$ cat src/rtl/inst_queue.sv
// Instruction buffer between fetch and decode: circular FIFO of (pc, inst) with epoch-based stale drop.
// Optional zero-latency empty-queue bypass enabled by defining INST_QUEUE_BYPASS_EN.
module inst_queue #(
  parameter int DEPTH = 4
) (
  input  logic                     clk,
  input  logic                     reset,
  input  logic                     flush,
  output logic                     cur_epoch,
  input  logic                     in_valid,
  output logic                     in_ready,
  input  logic [31:0]              in_pc,
  input  logic [31:0]              in_inst,
  input  logic                     in_epoch,
  output logic                     out_valid,
  input  logic                     out_ready,
  output logic [31:0]              out_pc,
  output logic [31:0]              out_inst,
  output logic [$clog2(DEPTH):0]   count
);

  localparam int PW = $clog2(DEPTH);
  localparam int CW = PW + 1;
  localparam logic [CW-1:0] DEPTH_C = CW'(DEPTH);

  // Handshakes: a transfer happens on the rising edge where valid && ready are both high.
  // in_ready depends only on occupancy and reset, never on out_ready or in_valid.

  logic [63:0]    mem [DEPTH];
  logic [PW-1:0]  rd;
  logic [PW-1:0]  wr;
  logic           epoch_match;
  logic           byp;
  logic           enq;
  logic           pop;
  logic           not_empty;

  assign epoch_match = (in_epoch == cur_epoch);
  assign not_empty   = (count != '0);
  assign in_ready    = !reset && (count < DEPTH_C);

`ifdef INST_QUEUE_BYPASS_EN
  assign byp = !not_empty && in_valid && in_ready && epoch_match && !flush;
`else
  assign byp = 1'b0;
`endif

  always_comb begin
    out_valid = 1'b0;
    out_pc    = '0;
    out_inst  = '0;
    if (not_empty) begin
      out_valid = !flush;
      out_pc    = mem[rd][63:32];
      out_inst  = mem[rd][31:0];
    end else if (byp) begin
      out_valid = 1'b1;
      out_pc    = in_pc;
      out_inst  = in_inst;
    end
  end

  // A bypassed response consumed by decode in the same cycle is never written.
  assign enq = in_valid && in_ready && !flush && epoch_match && !(byp && out_ready);
  assign pop = out_valid && out_ready && not_empty;

  always_ff @(posedge clk) begin
    if (reset) begin
      rd        <= '0;
      wr        <= '0;
      count     <= '0;
      cur_epoch <= 1'b0;
    end else if (flush) begin
      rd        <= '0;
      wr        <= '0;
      count     <= '0;
      cur_epoch <= ~cur_epoch;
    end else begin
      if (enq) wr <= wr + PW'(1);
      if (pop) rd <= rd + PW'(1);
      count <= count + CW'(enq) - CW'(pop);
    end
  end

  always_ff @(posedge clk) begin
    if (enq) mem[wr] <= {in_pc, in_inst};
  end

endmodule
$ cat config.mk
export PLATFORM = asap7
export DESIGN_NAME = inst_queue
export DESIGN_NICKNAME = d
export VERILOG_FILES = /design/src/rtl/inst_queue.sv
export SDC_FILE = /design/constraint.sdc
export NUM_CORES = 1
export LEC_CHECK = 0
export ABC_CLOCK_PERIOD_IN_PS = 350
export BUFFER_PORTS_ARGS = -buffer_cell BUFx2_ASAP7_75t_R
export CORE_MARGIN = 1
export CORE_UTILIZATION = 25
export CORNER = BC
export CTS_BUF_LIST = BUFx8_ASAP7_75t_R
export DETAILED_ROUTE_END_ITERATION = 10
export GPL_TIMING_DRIVEN = 0
export SLEW_MARGIN = 25
export SYNTH_ARGS = -nofsm -noshare
export SYNTH_HDL_FRONTEND = slang
export SYNTH_SLANG_ARGS = --single-unit
$ cat constraint.sdc
# times in ps, capacitances in fF
create_clock -name clk -period 350 [get_ports clk]
set_input_delay 52.5 -clock clk [delete_from_list [all_inputs] [get_ports clk]]
set_output_delay 52.5 -clock clk [all_outputs]
set_load 0.5 [all_outputs]
Yosys cells after proc, flatten, opt, wreduce, memory -nomap -nowiden

Memories as Yosys holds them, arrays and structs flattened. A register that Yosys moved wholly into a read port is not among the register bits.
Cells that the tools add are included.

$add $sub $neg: 4
Multiply operators: 0
Divide/modulo/power cells: 0
$lt $le $gt $ge: 1
Equality and inequality tests: 1
Shifts and indexed selects: 0
Multiplexer cells: 7
Bitwise gates (word level): 1
Reduce and logical (&&, ||, !) cells: 10

Operators by type and width:

| operator              | number |
|---|---|
| $mux W32              | 2 |
| $logic_and A1 B1 Y1   | 6 |
| $add A2 B1 Y2 const B | 2 |
| $mux W2               | 2 |
| $add A3 B1 Y3         | 1 |
| $lt A3 B3 Y1 const B  | 1 |
| $mux W1               | 3 |
| $reduce_bool A3 Y1    | 1 |
| $sub A3 B1 Y3         | 1 |
| $logic_not A1 Y1      | 2 |
| $reduce_or A2 Y1      | 1 |
| $eq A1 B1 Y1          | 1 |
| $not A1 Y1            | 1 |

Bits in registers: 8
Latch bits: 0
RAM bits: 256
Bits in read-only memories: 0
Output and inout bits: 70
Logic and storage cells: 29
Memories kept: 1

Memory list:

| memory | depth | width | read ports | clocked after Yosys merged registers in | wr ports | line | text |
|---|---|---|---|---|---|---|---|
| mem    | 4     | 64    | 1          | 1                                       | 1        | 29   | `logic [63:0] mem [DEPTH];` |

Longest topological paths before layout

Gate-level depths: netlist of run 1.

Depth after elaboration: 7
Mapped depth: 10
Gate-level depth less buffers: 8

Worst setup path after synthesis of run 1

No wires, ideal clock.

Path type: flip-flop to flip-flop
Start: register cur_epoch
End: register count[1]
Setup time: 15.1 ps
Data arrival time: 216.4 ps
Setup slack: 118.5 ps
Stages on the path, launching flop included: 9
Buffers on the path: 2
Clock period less this slack: 231.5 ps
Cells stage by stage: DFFHQNx1 XNOR2x1 OR5x1 BUFx3 BUFx2 AND2x2 OAI21x1 FAx1 AND2x2

Cells in the longest elaborated chain, start to end: 4

Ends and longest elaborated chain:

| item                   | line | text |
|---|---|---|
| from (decl)            | 9    | `output logic cur_epoch,` |
| from (signal assigned) | 77   | `cur_epoch <= ~cur_epoch;` |
| $eq A1 B1 Y1           | 38   | `assign epoch_match = (in_epoch == cur_epoch);` |
| $logic_and A1 B1 Y1    | 64   | `assign enq = in_valid && in_ready && !flush && epoch_match && !(byp && out_ready);` |
| $add A3 B1 Y3          | 81   | `count <= count + CW'(enq) - CW'(pop);` |
| $sub A3 B1 Y3          | 81   |  |
| to (signal assigned)   | 81   |  |
| to (decl)              | 19   | `output logic [$clog2(DEPTH):0] count` |

Every way passes these cells.
A chain may end at the register's enable or synchronous reset.

==> reports/results.md, run 1 <==
| Quantity | This run |
|---|---|
| Average wire per cell in the routed design | 2.77 um |
| DRC violations left | 0 |
| Floorplan row count | 101 |
| Dominant cell type by count on the critical path | BUFx2 |
| Total negative setup slack | 0 ps |
| Worst supply voltage drop on vdd | 3510 uV |
| Net count after synthesis | 1,638 |
| Critical Setup Path Class | reg -> out |
| Post-cts repair resize count | 0 |
| Outcome | finished, final reports clean |
| Switching part of the total power | 24.1% |
| Path category of the worst min-delay check | in -> reg |
| Sequence of cells on the critical path | BUFx2, BUFx2, BUFx2, NAND2x1, OA211x2, OA21x2, BUFx2 |
| Via count of the first global-routing pass | 13,900 |
| CTS clock-pin slew for the worst setup and hold paths | 14 ps |
| FMAX | 3210 MHz |
| Minimum clock period after layout | 311 ps |
| Sequential cell fraction of total power | 51.2% |
| Std-Cell Core Area | 748 um2 |
| R2r endpoint | count[2] |
| Critical path capture point type | output pin |
| Port Buffer Count | 139 |
| Share of layout cells above drive strength 1 | 35.5% |
| Aggregate routed wire length | 5.57 mm |
| Final global-route overflow total | 0 |
| Mean Syn Cell Area | 0.121 um2 |
| HPWL reported at the end of detailed placement | 4.04 mm |
| Share of flip-flops with an asynchronous set or reset | 0% |
| Final setup fails | 0 |
| Initial standard-cell utilization of the core | 25.3% |
| Growth of design area from synthesis to finish | 13.4% |
| Internal power | 2060 uW |
| Prevailing post-synth register cell | DFFHQNx1 |
| Final setup slack of the worst path | 38.7 ps |
| Ant diodes | 0 |
| GP Congestion | 0.583 |
| Layout Nets | 1,811 |
| Fin. Hold Viols | 0 |
| Non-Filler Cell Area, Final | 215 um2 |
| Number of warnings issued by yosys | 1 |
| Clk sinks | 266 |
| Part of the Yosys area used for sequential elements | 41.0% |
| Netlist area before placement | 189 um2 |
| Power Dens Cells | 12,700 mW/mm2 |
| Antenna-violating nets left | 0 |
| Total Die Area | 871 um2 |
| Count of H-tree levels built during CTS | 1 |
| Maximum clock insertion buffer count | 3 |
| Leakage dissipation | 0.149 uW |
| Clk Latency, worst-skew pair | 66 ps |
| Count of boundary I/O pins | 140 |
| Number of buffers created by CTS | 30 |
| Largest net degree at the start of global routing | 15 |
| Unique masters post-synth | 27 |
| Worst Setup Slack post-DPL | 88.4 ps |
| Highest-delay cell along the critical path | BUFx2 |
| Number of filler instances in the final layout | 3,449 |
| Height of the die | 29.5 um |
| Flops & latches, synth | 266 |
| MaxCap Viol Count | 0 |
| Biggest fanout along the worst timing path | 10 |
| Crit path launch type | flop |
| Switching power | 656 uW |
| Root buf cell | BUFx8 |
| Max Transition Viols Final | 0 |
| CTS tree | done |
| Setup repair after global routing missed its margin | false |
| Placed instance area | 207 um2 |
| Detailed-route via count | 15,100 |
| Per-cell via count in the routed design | 7.49 |
| Floorplan die width | 29.5 um |
| Final instance count without filler cells | 2,013 |
| Setup clock skew after layout | 5.19 ps |
| Worst path arrival time | 259 ps |
| Number of detailed-route iterations in the first pass | 4 |
| Share of the clock period used by the worst path | 88.9% |
| Clock share of power | 34.3% |
| Combinational power share | 14.5% |
| Total Routing Usage GR | 7.48% |
| Worst relative slew slack | 78.8% |
| Required time at the endpoint of the critical path | 298 ps |
| Worst R2R Setup Slack | 106 ps |
| Instance count of the mapped netlist | 1,567 |
| Slew of the pin with the lowest slew margin | 67.9 ps |
| Number of cell instances on the worst register-to-register path | 10 |
| Reg-to-Reg Start | cur_epoch |
| Crit-path max cell delay | 37 ps |
| First-pass GRT wire length | 8.10 mm |
| Count of placed standard cells including taps | 1,959 |
| Detailed Route Iter0 Violations | 349 |
| Capture point of the worst path | out_pc[25] |
==> Yosys cell counts (11+ instances only) <==
cell      count  area share (%)
BUFx2       119             4.6
AND2x2       11            0.51
OA211x2     128             7.9
NAND2x1     130             6.0
AND4x1      192              10
BUFx4f       13            0.80
AO21x1      194             9.0
DFFHQNx1    266              41
INVx1       267             6.2
OR4x1        64             3.5
OA21x2      128             6.9
BUFx3        23             1.1
==> worst max-delay path: cells and delay by family, from the launching register on <==
kind	cells	cell delay [ps]
compound gates	2	45
buf+inv	4	96
flops	1	36
simple gates	1	8
==> power groups by stage <==
stage,Combinational (uW),Clock (uW),Sequential (uW)
after floorplan,321,0,1420
after global placement,387,0,1430
after detailed placement,389,0,1430
after CTS,392,942,1390
after global routing,411,979,1400
final,394,934,1390
==> per-layer routing <==
layer  routed length (um)  GRT usage [%]
M2                   2180           16.8
M3                   2690           15.5
M4                    478           2.00
M5                    225           2.06
M6                      0              0
M7                      0              0
==> how the worst min path moves through the flow <==
stage | startpoint | cells past startpoint | to
floorplan | mem[2][0] | 2 | mem[2][0]
global placement | mem[2][50] | 2 | mem[2][50]
detailed placement | mem[2][48] | 2 | mem[2][48]
CTS | flush | 3 | wr[1]
global route | in_inst[5] | 3 | mem[2][5]
finish | in_inst[5] | 3 | mem[2][5]
==> logic make-up (layout without fill, tap and decap cells) <==
| logic type | count (synthesis) | count (layout) | share of synthesized area (%) |
|---|---|---|---|
| fa+ha+maj | 2 | 2 | 0.177 |
| buf+inv | 431 | 624 | 13.3 |
| simple gates | 409 | 409 | 21.0 |
| flops | 266 | 266 | 41.0 |
| xor+xnor | 7 | 7 | 0.601 |
| compound gates | 452 | 452 | 23.9 |
==> timing repair <==
action	in CTS	in global routing
hold buffers	2	0
setup buffers	0	0
endpoints found under the hold margin	1	0
==> cell usage in the layout (no fill, tap or decap) <==
master,netlist,final
INVx1,267,275
OR3x1,3,3
NAND2x1,130,130
OAI21x1,1,1
XNOR2x1,1,1
NOR2x1,3,3
BUFx2,119,260
OR5x1,1,1
INVx2,1,5
BUFx3,23,23
AO21x1,194,194
BUFx8,0,39
BUFx6f,8,8
AND5x2,1,1
AND2x2,11,11
XOR2x2,1,1
BUFx4f,13,13
NAND3x1,1,1
AOI211x1,1,1
DFFHQNx1,266,266
CKINVDCx5p33,0,1
AND3x1,3,3
MAJx2,1,1
XNOR2x2,5,5
AND4x1,192,192
OA211x2,128,128
OR4x1,64,64
FAx1,1,1
OA21x2,128,128
==> metrics by stage <==
step / hold slack [ps] / utilization (%) / total power (uW)
finish: 13.3 / 28.7 / 2720
global route: 10.4 / 28.7 / 2790
CTS: 9.12 / 28.7 / 2730
detailed placement: 44.7 / 27.6 / 1820
global placement: 44.6 / 27.6 / 1810
floorplan: 43.6 / - / 1740
==> state kept, by name, summed over array words and instances (netlist names), named ones only <==
register and cells:
mem 256, count 3, rd 2, wr 2, cur_epoch 1
==> final cells by class <==
class	instances	area [um2]	share of cell area [%]
well taps	253	7.38	3.44
inverters	268	11.7	5.47
repair buffers	141	10.3	4.79
plain buffers	163	13.4	6.23
multi-input cells	870	86.5	40.3
clock buffers	39	6.82	3.18
flip-flops and latches	266	77.6	36.1
clock inverters	13	0.904	0.421
(Power assumes the default switching activity.)
==> run 2, diff against run 1 <==
--- a/config.mk
+++ b/config.mk
@@ -5,14 +5,15 @@
 export SDC_FILE = /design/constraint.sdc
 export NUM_CORES = 1
 export LEC_CHECK = 0
-export ABC_CLOCK_PERIOD_IN_PS = 350
+export ABC_CLOCK_PERIOD_IN_PS = 274
 export BUFFER_PORTS_ARGS = -buffer_cell BUFx2_ASAP7_75t_R
-export CORE_MARGIN = 1
-export CORE_UTILIZATION = 25
+export CORE_MARGIN = 0.5
+export CORE_UTILIZATION = 55
 export CORNER = BC
 export CTS_BUF_LIST = BUFx8_ASAP7_75t_R
 export DETAILED_ROUTE_END_ITERATION = 10
 export GPL_TIMING_DRIVEN = 0
+export PLACE_DENSITY = 0.79
 export SLEW_MARGIN = 25
 export SYNTH_ARGS = -nofsm -noshare
 export SYNTH_HDL_FRONTEND = slang
==> constraint.sdc (replaced) <==
# times in ps, capacitances in fF
create_clock -name clk -period 274 [get_ports clk]
set_input_delay 41.1 -clock clk [delete_from_list [all_inputs] [get_ports clk]]
set_output_delay 41.1 -clock clk [all_outputs]
set_load 0.5 [all_outputs]
==> reports/results.md, run 2 (synthesized netlist as in run 1, its figures left out) <==
| Quantity | This run |
|---|---|
| Per-cell via count in the routed design | 7.94 |
| Commonest cells after routing, fill and taps aside | 278 x INVx1, 264 x DFFHQNx1, 228 x BUFx2 |
| Leakage dissipation | 0.156 uW |
| Biggest regs | mem (256), count (3) |
| Via count of the first global-routing pass | 13,600 |
| Switching power | 832 uW |
| Sequential cell fraction of total power | 50.4% |
| CTS clock-pin slew for the worst setup and hold paths | 12 ps |
| Port Buffer Count | 139 |
| Critical path capture point type | output pin |
| Total negative setup slack | 0 ps |
| Worst relative slew slack | 87.3% |
| Maximum clock insertion buffer count | 3 |
| Detailed-route via count | 15,100 |
| Number of detailed-route iterations in the first pass | 4 |
| Layout Utilization | 63.2% |
| Count of boundary I/O pins | 140 |
| HPWL reported at the end of detailed placement | 3.14 mm |
| Root buf cell | BUFx8 |
| Hold_ws | 2.45 ps |
| FMAX | 3730 MHz |
| Floorplan row count | 68 |
| Internal power | 2700 uW |
| Worst Setup Slack post-DPL | 25.2 ps |
| CTS tree | done |
| Fin. Hold Viols | 0 |
| Largest net degree at the start of global routing | 15 |
| Clk Latency, worst-skew pair | 64 ps |
| Share of the clock period used by the worst path | 97.8% |
| Aggregate routed wire length | 4.61 mm |
| Total Die Area | 382 um2 |
| Final setup fails | 0 |
| First-pass GRT wire length | 7.01 mm |
| Number of buffers created by CTS | 31 |
| Power Dens Cells | 16,500 mW/mm2 |
| Max Transition Viols Final | 0 |
| Crit-path max cell delay | 36 ps |
| Setup clock skew after layout | 3.45 ps |
| Critical Setup Path Class | reg -> out |
| Total Routing Usage GR | 14.1% |
| Floorplan die width | 19.5 um |
| Final setup slack of the worst path | 5.90 ps |
| Detailed Route Iter0 Violations | 356 |
| Share of layout cells above drive strength 1 | 35.8% |
| Clock share of power | 35.4% |
| Outcome | finished, final reports clean |
| Sequence of cells on the critical path | BUFx3, BUFx12f, BUFx6f, NAND2x1, OA211x2, OA21x2, BUFx2 |
| Std-Cell Core Area | 339 um2 |
| GP Congestion | 0.570 |
| Clk sinks | 266 |
| Initial standard-cell utilization of the core | 55.8% |
| DRC violations left | 0 |
| Highest-delay cell along the critical path | DFFHQNx1 |
| Worst supply voltage drop on vdd | 5340 uV |
| Count of H-tree levels built during CTS | 1 |
| Switching part of the total power | 23.6% |
| Average wire per cell in the routed design | 2.42 um |
| Flip-flop count of the largest register, all copies and words added | 256 |
| Combinational power share | 14.2% |
| Minimum clock period after layout | 268 ps |
| Top cell family by delay on the critical path | buffers and inverters |
| MaxCap Viol Count | 0 |
| Growth of design area from synthesis to finish | 13.2% |
| Post-route total power | 3530 uW |
| Biggest fanout along the worst timing path | 10 |
| Crit path launch type | flop |
| Required time at the endpoint of the critical path | 233 ps |
| Reg-to-Reg Start | cur_epoch |
| Layout Nets | 1,816 |
| Register ranked first by flip-flop count | mem |
| Worst path arrival time | 227 ps |
| Ant diodes | 0 |
| Slew of the pin with the lowest slew margin | 40.5 ps |
| Final global-route overflow total | 0 |
| Path category of the worst min-delay check | in -> reg |
| Crit path buffers/inverters | 4 |
| Height of the die | 19.5 um |
| Hold Startpoint | flush |
| Antenna-violating nets left | 0 |
| Most common cell after layout, fill and taps aside | INVx1 |
-- run 2: cell count changes in the layout (fill, tap and decap cells not counted), moves of 2 or more --
| cell | delta |
|---|---|
| BUFx12f | +6 |
| BUFx2 | -32 |
| BUFx3 | +21 |
| BUFx6f | +8 |
| BUFx8 | +4 |
| DFFHQNx1 | -2 |
| DFFHQNx2 | +2 |
| INVx1 | +3 |
-- run 2: per-stage QoR --
step | cell area (um2) | instances
after CTS | 213 | 1902
after global placement | 203 | 1842
after detailed placement | 203 | 1842
final | 214 | 1905
after global routing | 214 | 1905
after floorplan | 189 | 1567
-- run 2: area by class of cell --
class,instances,area [um2]
inverters,268,11.8
clock buffers,43,7.52
repair buffers,145,10.6
fillers,1827,125
multi-input cells,870,86.7
plain buffers,163,15.4
well taps,136,3.97
clock inverters,14,0.642
flip-flops and latches,266,77.6
-- run 2: power groups by stage --
stage	clock, uW	sequential, uW	combinational, uW
floorplan	0	1820	410
global placement	0	1820	488
detailed placement	0	1820	492
CTS	1250	1780	497
global route	1290	1780	521
finish	1250	1780	502
-- run 2: path summary, 6_finish.rpt --
kind                                   end  slack (ps)  cells after the start
worst max-delay path             out_pc[6]           6                      7
worst max register to register    count[2]          26                     10
worst min register to register  mem[2][54]          45                      2
worst min-delay path                 wr[1]           2                      3
-- run 2: per-layer routing --
| metal | routed length, um | track usage [%] |
|---|---|---|
| M5 | 120 | 2.72 |
| M7 | 0 | 0 |
| M6 | 0 | 0 |
| M4 | 598 | 3.23 |
| M2 | 1700 | 34.5 |
| M3 | 2200 | 28.3 |
-- run 2: what timing repair did --
item	CTS	global route
setup buffers	0	3
pin swaps	0	0
endpoints found under the setup margin	64	64
hold buffers	3	0
endpoints found under the hold margin	1	0
resized for setup	49	23
-- run 2: worst reg2reg max path: stages, from the launching register on --
cell	delay [ps]
DFFHQNx1	50
XNOR2x1	21
OR5x1	33
BUFx3	19
BUFx2	26
AND2x2	26
OAI21x1	13
FAx1	17
MAJx2	24
NAND2x1	7
INVx1	7
==> run 3, diff against run 2 <==
--- a/config.mk
+++ b/config.mk
@@ -5,15 +5,15 @@
 export SDC_FILE = /design/constraint.sdc
 export NUM_CORES = 1
 export LEC_CHECK = 0
-export ABC_CLOCK_PERIOD_IN_PS = 274
+export ABC_CLOCK_PERIOD_IN_PS = 280
 export BUFFER_PORTS_ARGS = -buffer_cell BUFx2_ASAP7_75t_R
 export CORE_MARGIN = 0.5
-export CORE_UTILIZATION = 55
+export CORE_UTILIZATION = 61
 export CORNER = BC
 export CTS_BUF_LIST = BUFx8_ASAP7_75t_R
 export DETAILED_ROUTE_END_ITERATION = 10
 export GPL_TIMING_DRIVEN = 0
-export PLACE_DENSITY = 0.79
+export PLACE_DENSITY = 0.83
 export SLEW_MARGIN = 25
 export SYNTH_ARGS = -nofsm -noshare
 export SYNTH_HDL_FRONTEND = slang
==> constraint.sdc (replaced) <==
# times in ps, capacitances in fF
create_clock -name clk -period 280 [get_ports clk]
set_input_delay 42 -clock clk [delete_from_list [all_inputs] [get_ports clk]]
set_output_delay 42 -clock clk [all_outputs]
set_load 0.5 [all_outputs]
==> reports/results.md, run 3 (synthesized netlist as in run 1, its figures left out) <==
| Quantity | This run |
|---|---|
| Height of the die | 18.6 um |
| Worst supply voltage drop on vdd | 5040 uV |
| Required time at the endpoint of the critical path | 238 ps |
| Clk sinks | 266 |
| Max Transition Viols Final | 0 |
| Via count of the first global-routing pass | 13,600 |
| Critical path capture point type | output pin |
| Maximum clock insertion buffer count | 3 |
| Minimum clock period after layout | 275 ps |
| CTS tree | done |
| Biggest regs | mem (256), count (3) |
| Critical Setup Path Class | reg -> out |
| First-pass GRT wire length | 6.90 mm |
| Growth of design area from synthesis to finish | 11.9% |
| Worst path arrival time | 233 ps |
| Root buf cell | BUFx8 |
| Path category of the worst min-delay check | in -> reg |
| Fin. Hold Viols | 0 |
| Detailed-route via count | 15,000 |
| Floorplan row count | 65 |
| Final global-route overflow total | 0 |
| Final setup fails | 0 |
| Floorplan die width | 18.6 um |
| Ant diodes | 0 |
| Detailed-routed wire length on M4 | 626 um |
| HPWL reported at the end of detailed placement | 3.10 mm |
| Average wire per cell in the routed design | 2.37 um |
| Commonest cells after routing, fill and taps aside | 280 x INVx1, 265 x DFFHQNx1, 237 x BUFx2 |
| Total Routing Usage GR | 15.5% |
| Antenna-violating nets left | 0 |
| Initial standard-cell utilization of the core | 61.4% |
| Power Dens Cells | 15,900 mW/mm2 |
| Biggest fanout along the worst timing path | 10 |
| Total Die Area | 346 um2 |
| M2 wire length | 1.63 mm |
| Flip-flop count of the largest register, all copies and words added | 256 |
| Detailed Route Iter0 Violations | 392 |
| Leakage dissipation | 0.151 uW |
| GP Congestion | 0.575 |
| MaxCap Viol Count | 0 |
| Post-route total power | 3360 uW |
| Layout Nets | 1,812 |
| Largest net degree at the start of global routing | 15 |
| Port Buffer Count | 139 |
| Share of layout cells above drive strength 1 | 35.3% |
| Share of the clock period used by the worst path | 98.2% |
| Number of buffers created by CTS | 30 |
| Slew of the pin with the lowest slew margin | 40.7 ps |
| Crit path launch type | flop |
| Per-cell via count in the routed design | 7.95 |
| Most common cell after layout, fill and taps aside | INVx1 |
| Outcome | finished, final reports clean |
| Number of filler instances in the final layout | 1,608 |
| Aggregate routed wire length | 4.48 mm |
| DRC violations left | 0 |
| Count of H-tree levels built during CTS | 1 |
| Worst relative slew slack | 87.3% |
| Setup clock skew after layout | 4.18 ps |
| FMAX | 3640 MHz |
| Register ranked first by flip-flop count | mem |
| Number of detailed-route iterations in the first pass | 5 |
| WL M3 | 2.14 mm |
| Post-CTS setup buffer count | 0 |
| Clk Latency, worst-skew pair | 64 ps |
| CTS clock-pin slew for the worst setup and hold paths | 12 ps |
| Total negative setup slack | 0 ps |
| Count of boundary I/O pins | 140 |
| Setup repair after global routing missed its margin | false |
| Std-Cell Core Area | 308 um2 |
==> run 3: path summary, 6_finish.rpt <==
check / start / to / slack [ps] / cells after the start
worst max-delay path: flop / out_inst[0] / 5 / 7
worst min-delay path: flush / wr[1] / 3 / 3
worst max register to register: cur_epoch / count[2] / 34 / 10
worst min register to register: mem[2][37] / mem[2][37] / 45 / 2
==> run 3: power by group <==
| part | leakage, uW | internal, uW | switching (uW) | total (uW) |
|---|---|---|---|---|
| registers | 0.0434 | 1650 | 88.2 | 1740 |
| logic | 0.102 | 290 | 201 | 491 |
| clock network | 0.00604 | 621 | 512 | 1130 |
==> run 3: critical path, stage by stage (launching register included) <==
cell	delay (ps)
DFFHQNx1	35
BUFx2	20
BUFx6f	20
BUFx4f	23
NAND2x1	7
OA211x2	26
OA21x2	19
BUFx2	14
==> run 3: through the flow <==
stage / setup slack, ps / hold WS, ps / instance area (um2) / instances / utilization [%]
global placement: 35.0 / 44.5 / 203 / 1836 / 66.0
finish: 4.93 / 2.79 / 212 / 1892 / 68.7
global route: 0.0419 / 1.71 / 212 / 1892 / 68.7
floorplan: 48.5 / 37.3 / 189 / 1567 / -
CTS: 0.650 / 1.16 / 211 / 1892 / 68.5
detailed placement: 31.2 / 44.5 / 203 / 1836 / 66.0
==> run 3: routing by layer <==
layer,GRT usage [%],share of wire [%]
M4,3.78,14
M6,0,0
M5,2.06,2.0
M2,38.3,36
M3,31.1,48
M7,0,0
==> run 3: cell type report <==
class | instances | area (um2) | share of cell area [%]
Inverter | 268 | 11.8 | 5.55
Buffer | 163 | 14.4 | 6.80
Clock inverter | 15 | 0.671 | 0.317
Multi-Input combinational cell | 870 | 86.5 | 40.9
Timing Repair Buffer | 142 | 10.4 | 4.89
Sequential cell | 266 | 77.6 | 36.6
Tap cell | 130 | 3.79 | 1.79
Clock buffer | 38 | 6.65 | 3.14
==> run 3: what timing repair did <==
item / CTS / global route
setup endpoints to repair: 64 / 64
gates resized for setup: 20 / 29
hold buffers: 3 / 0
endpoints found under the hold margin: 1 / 0
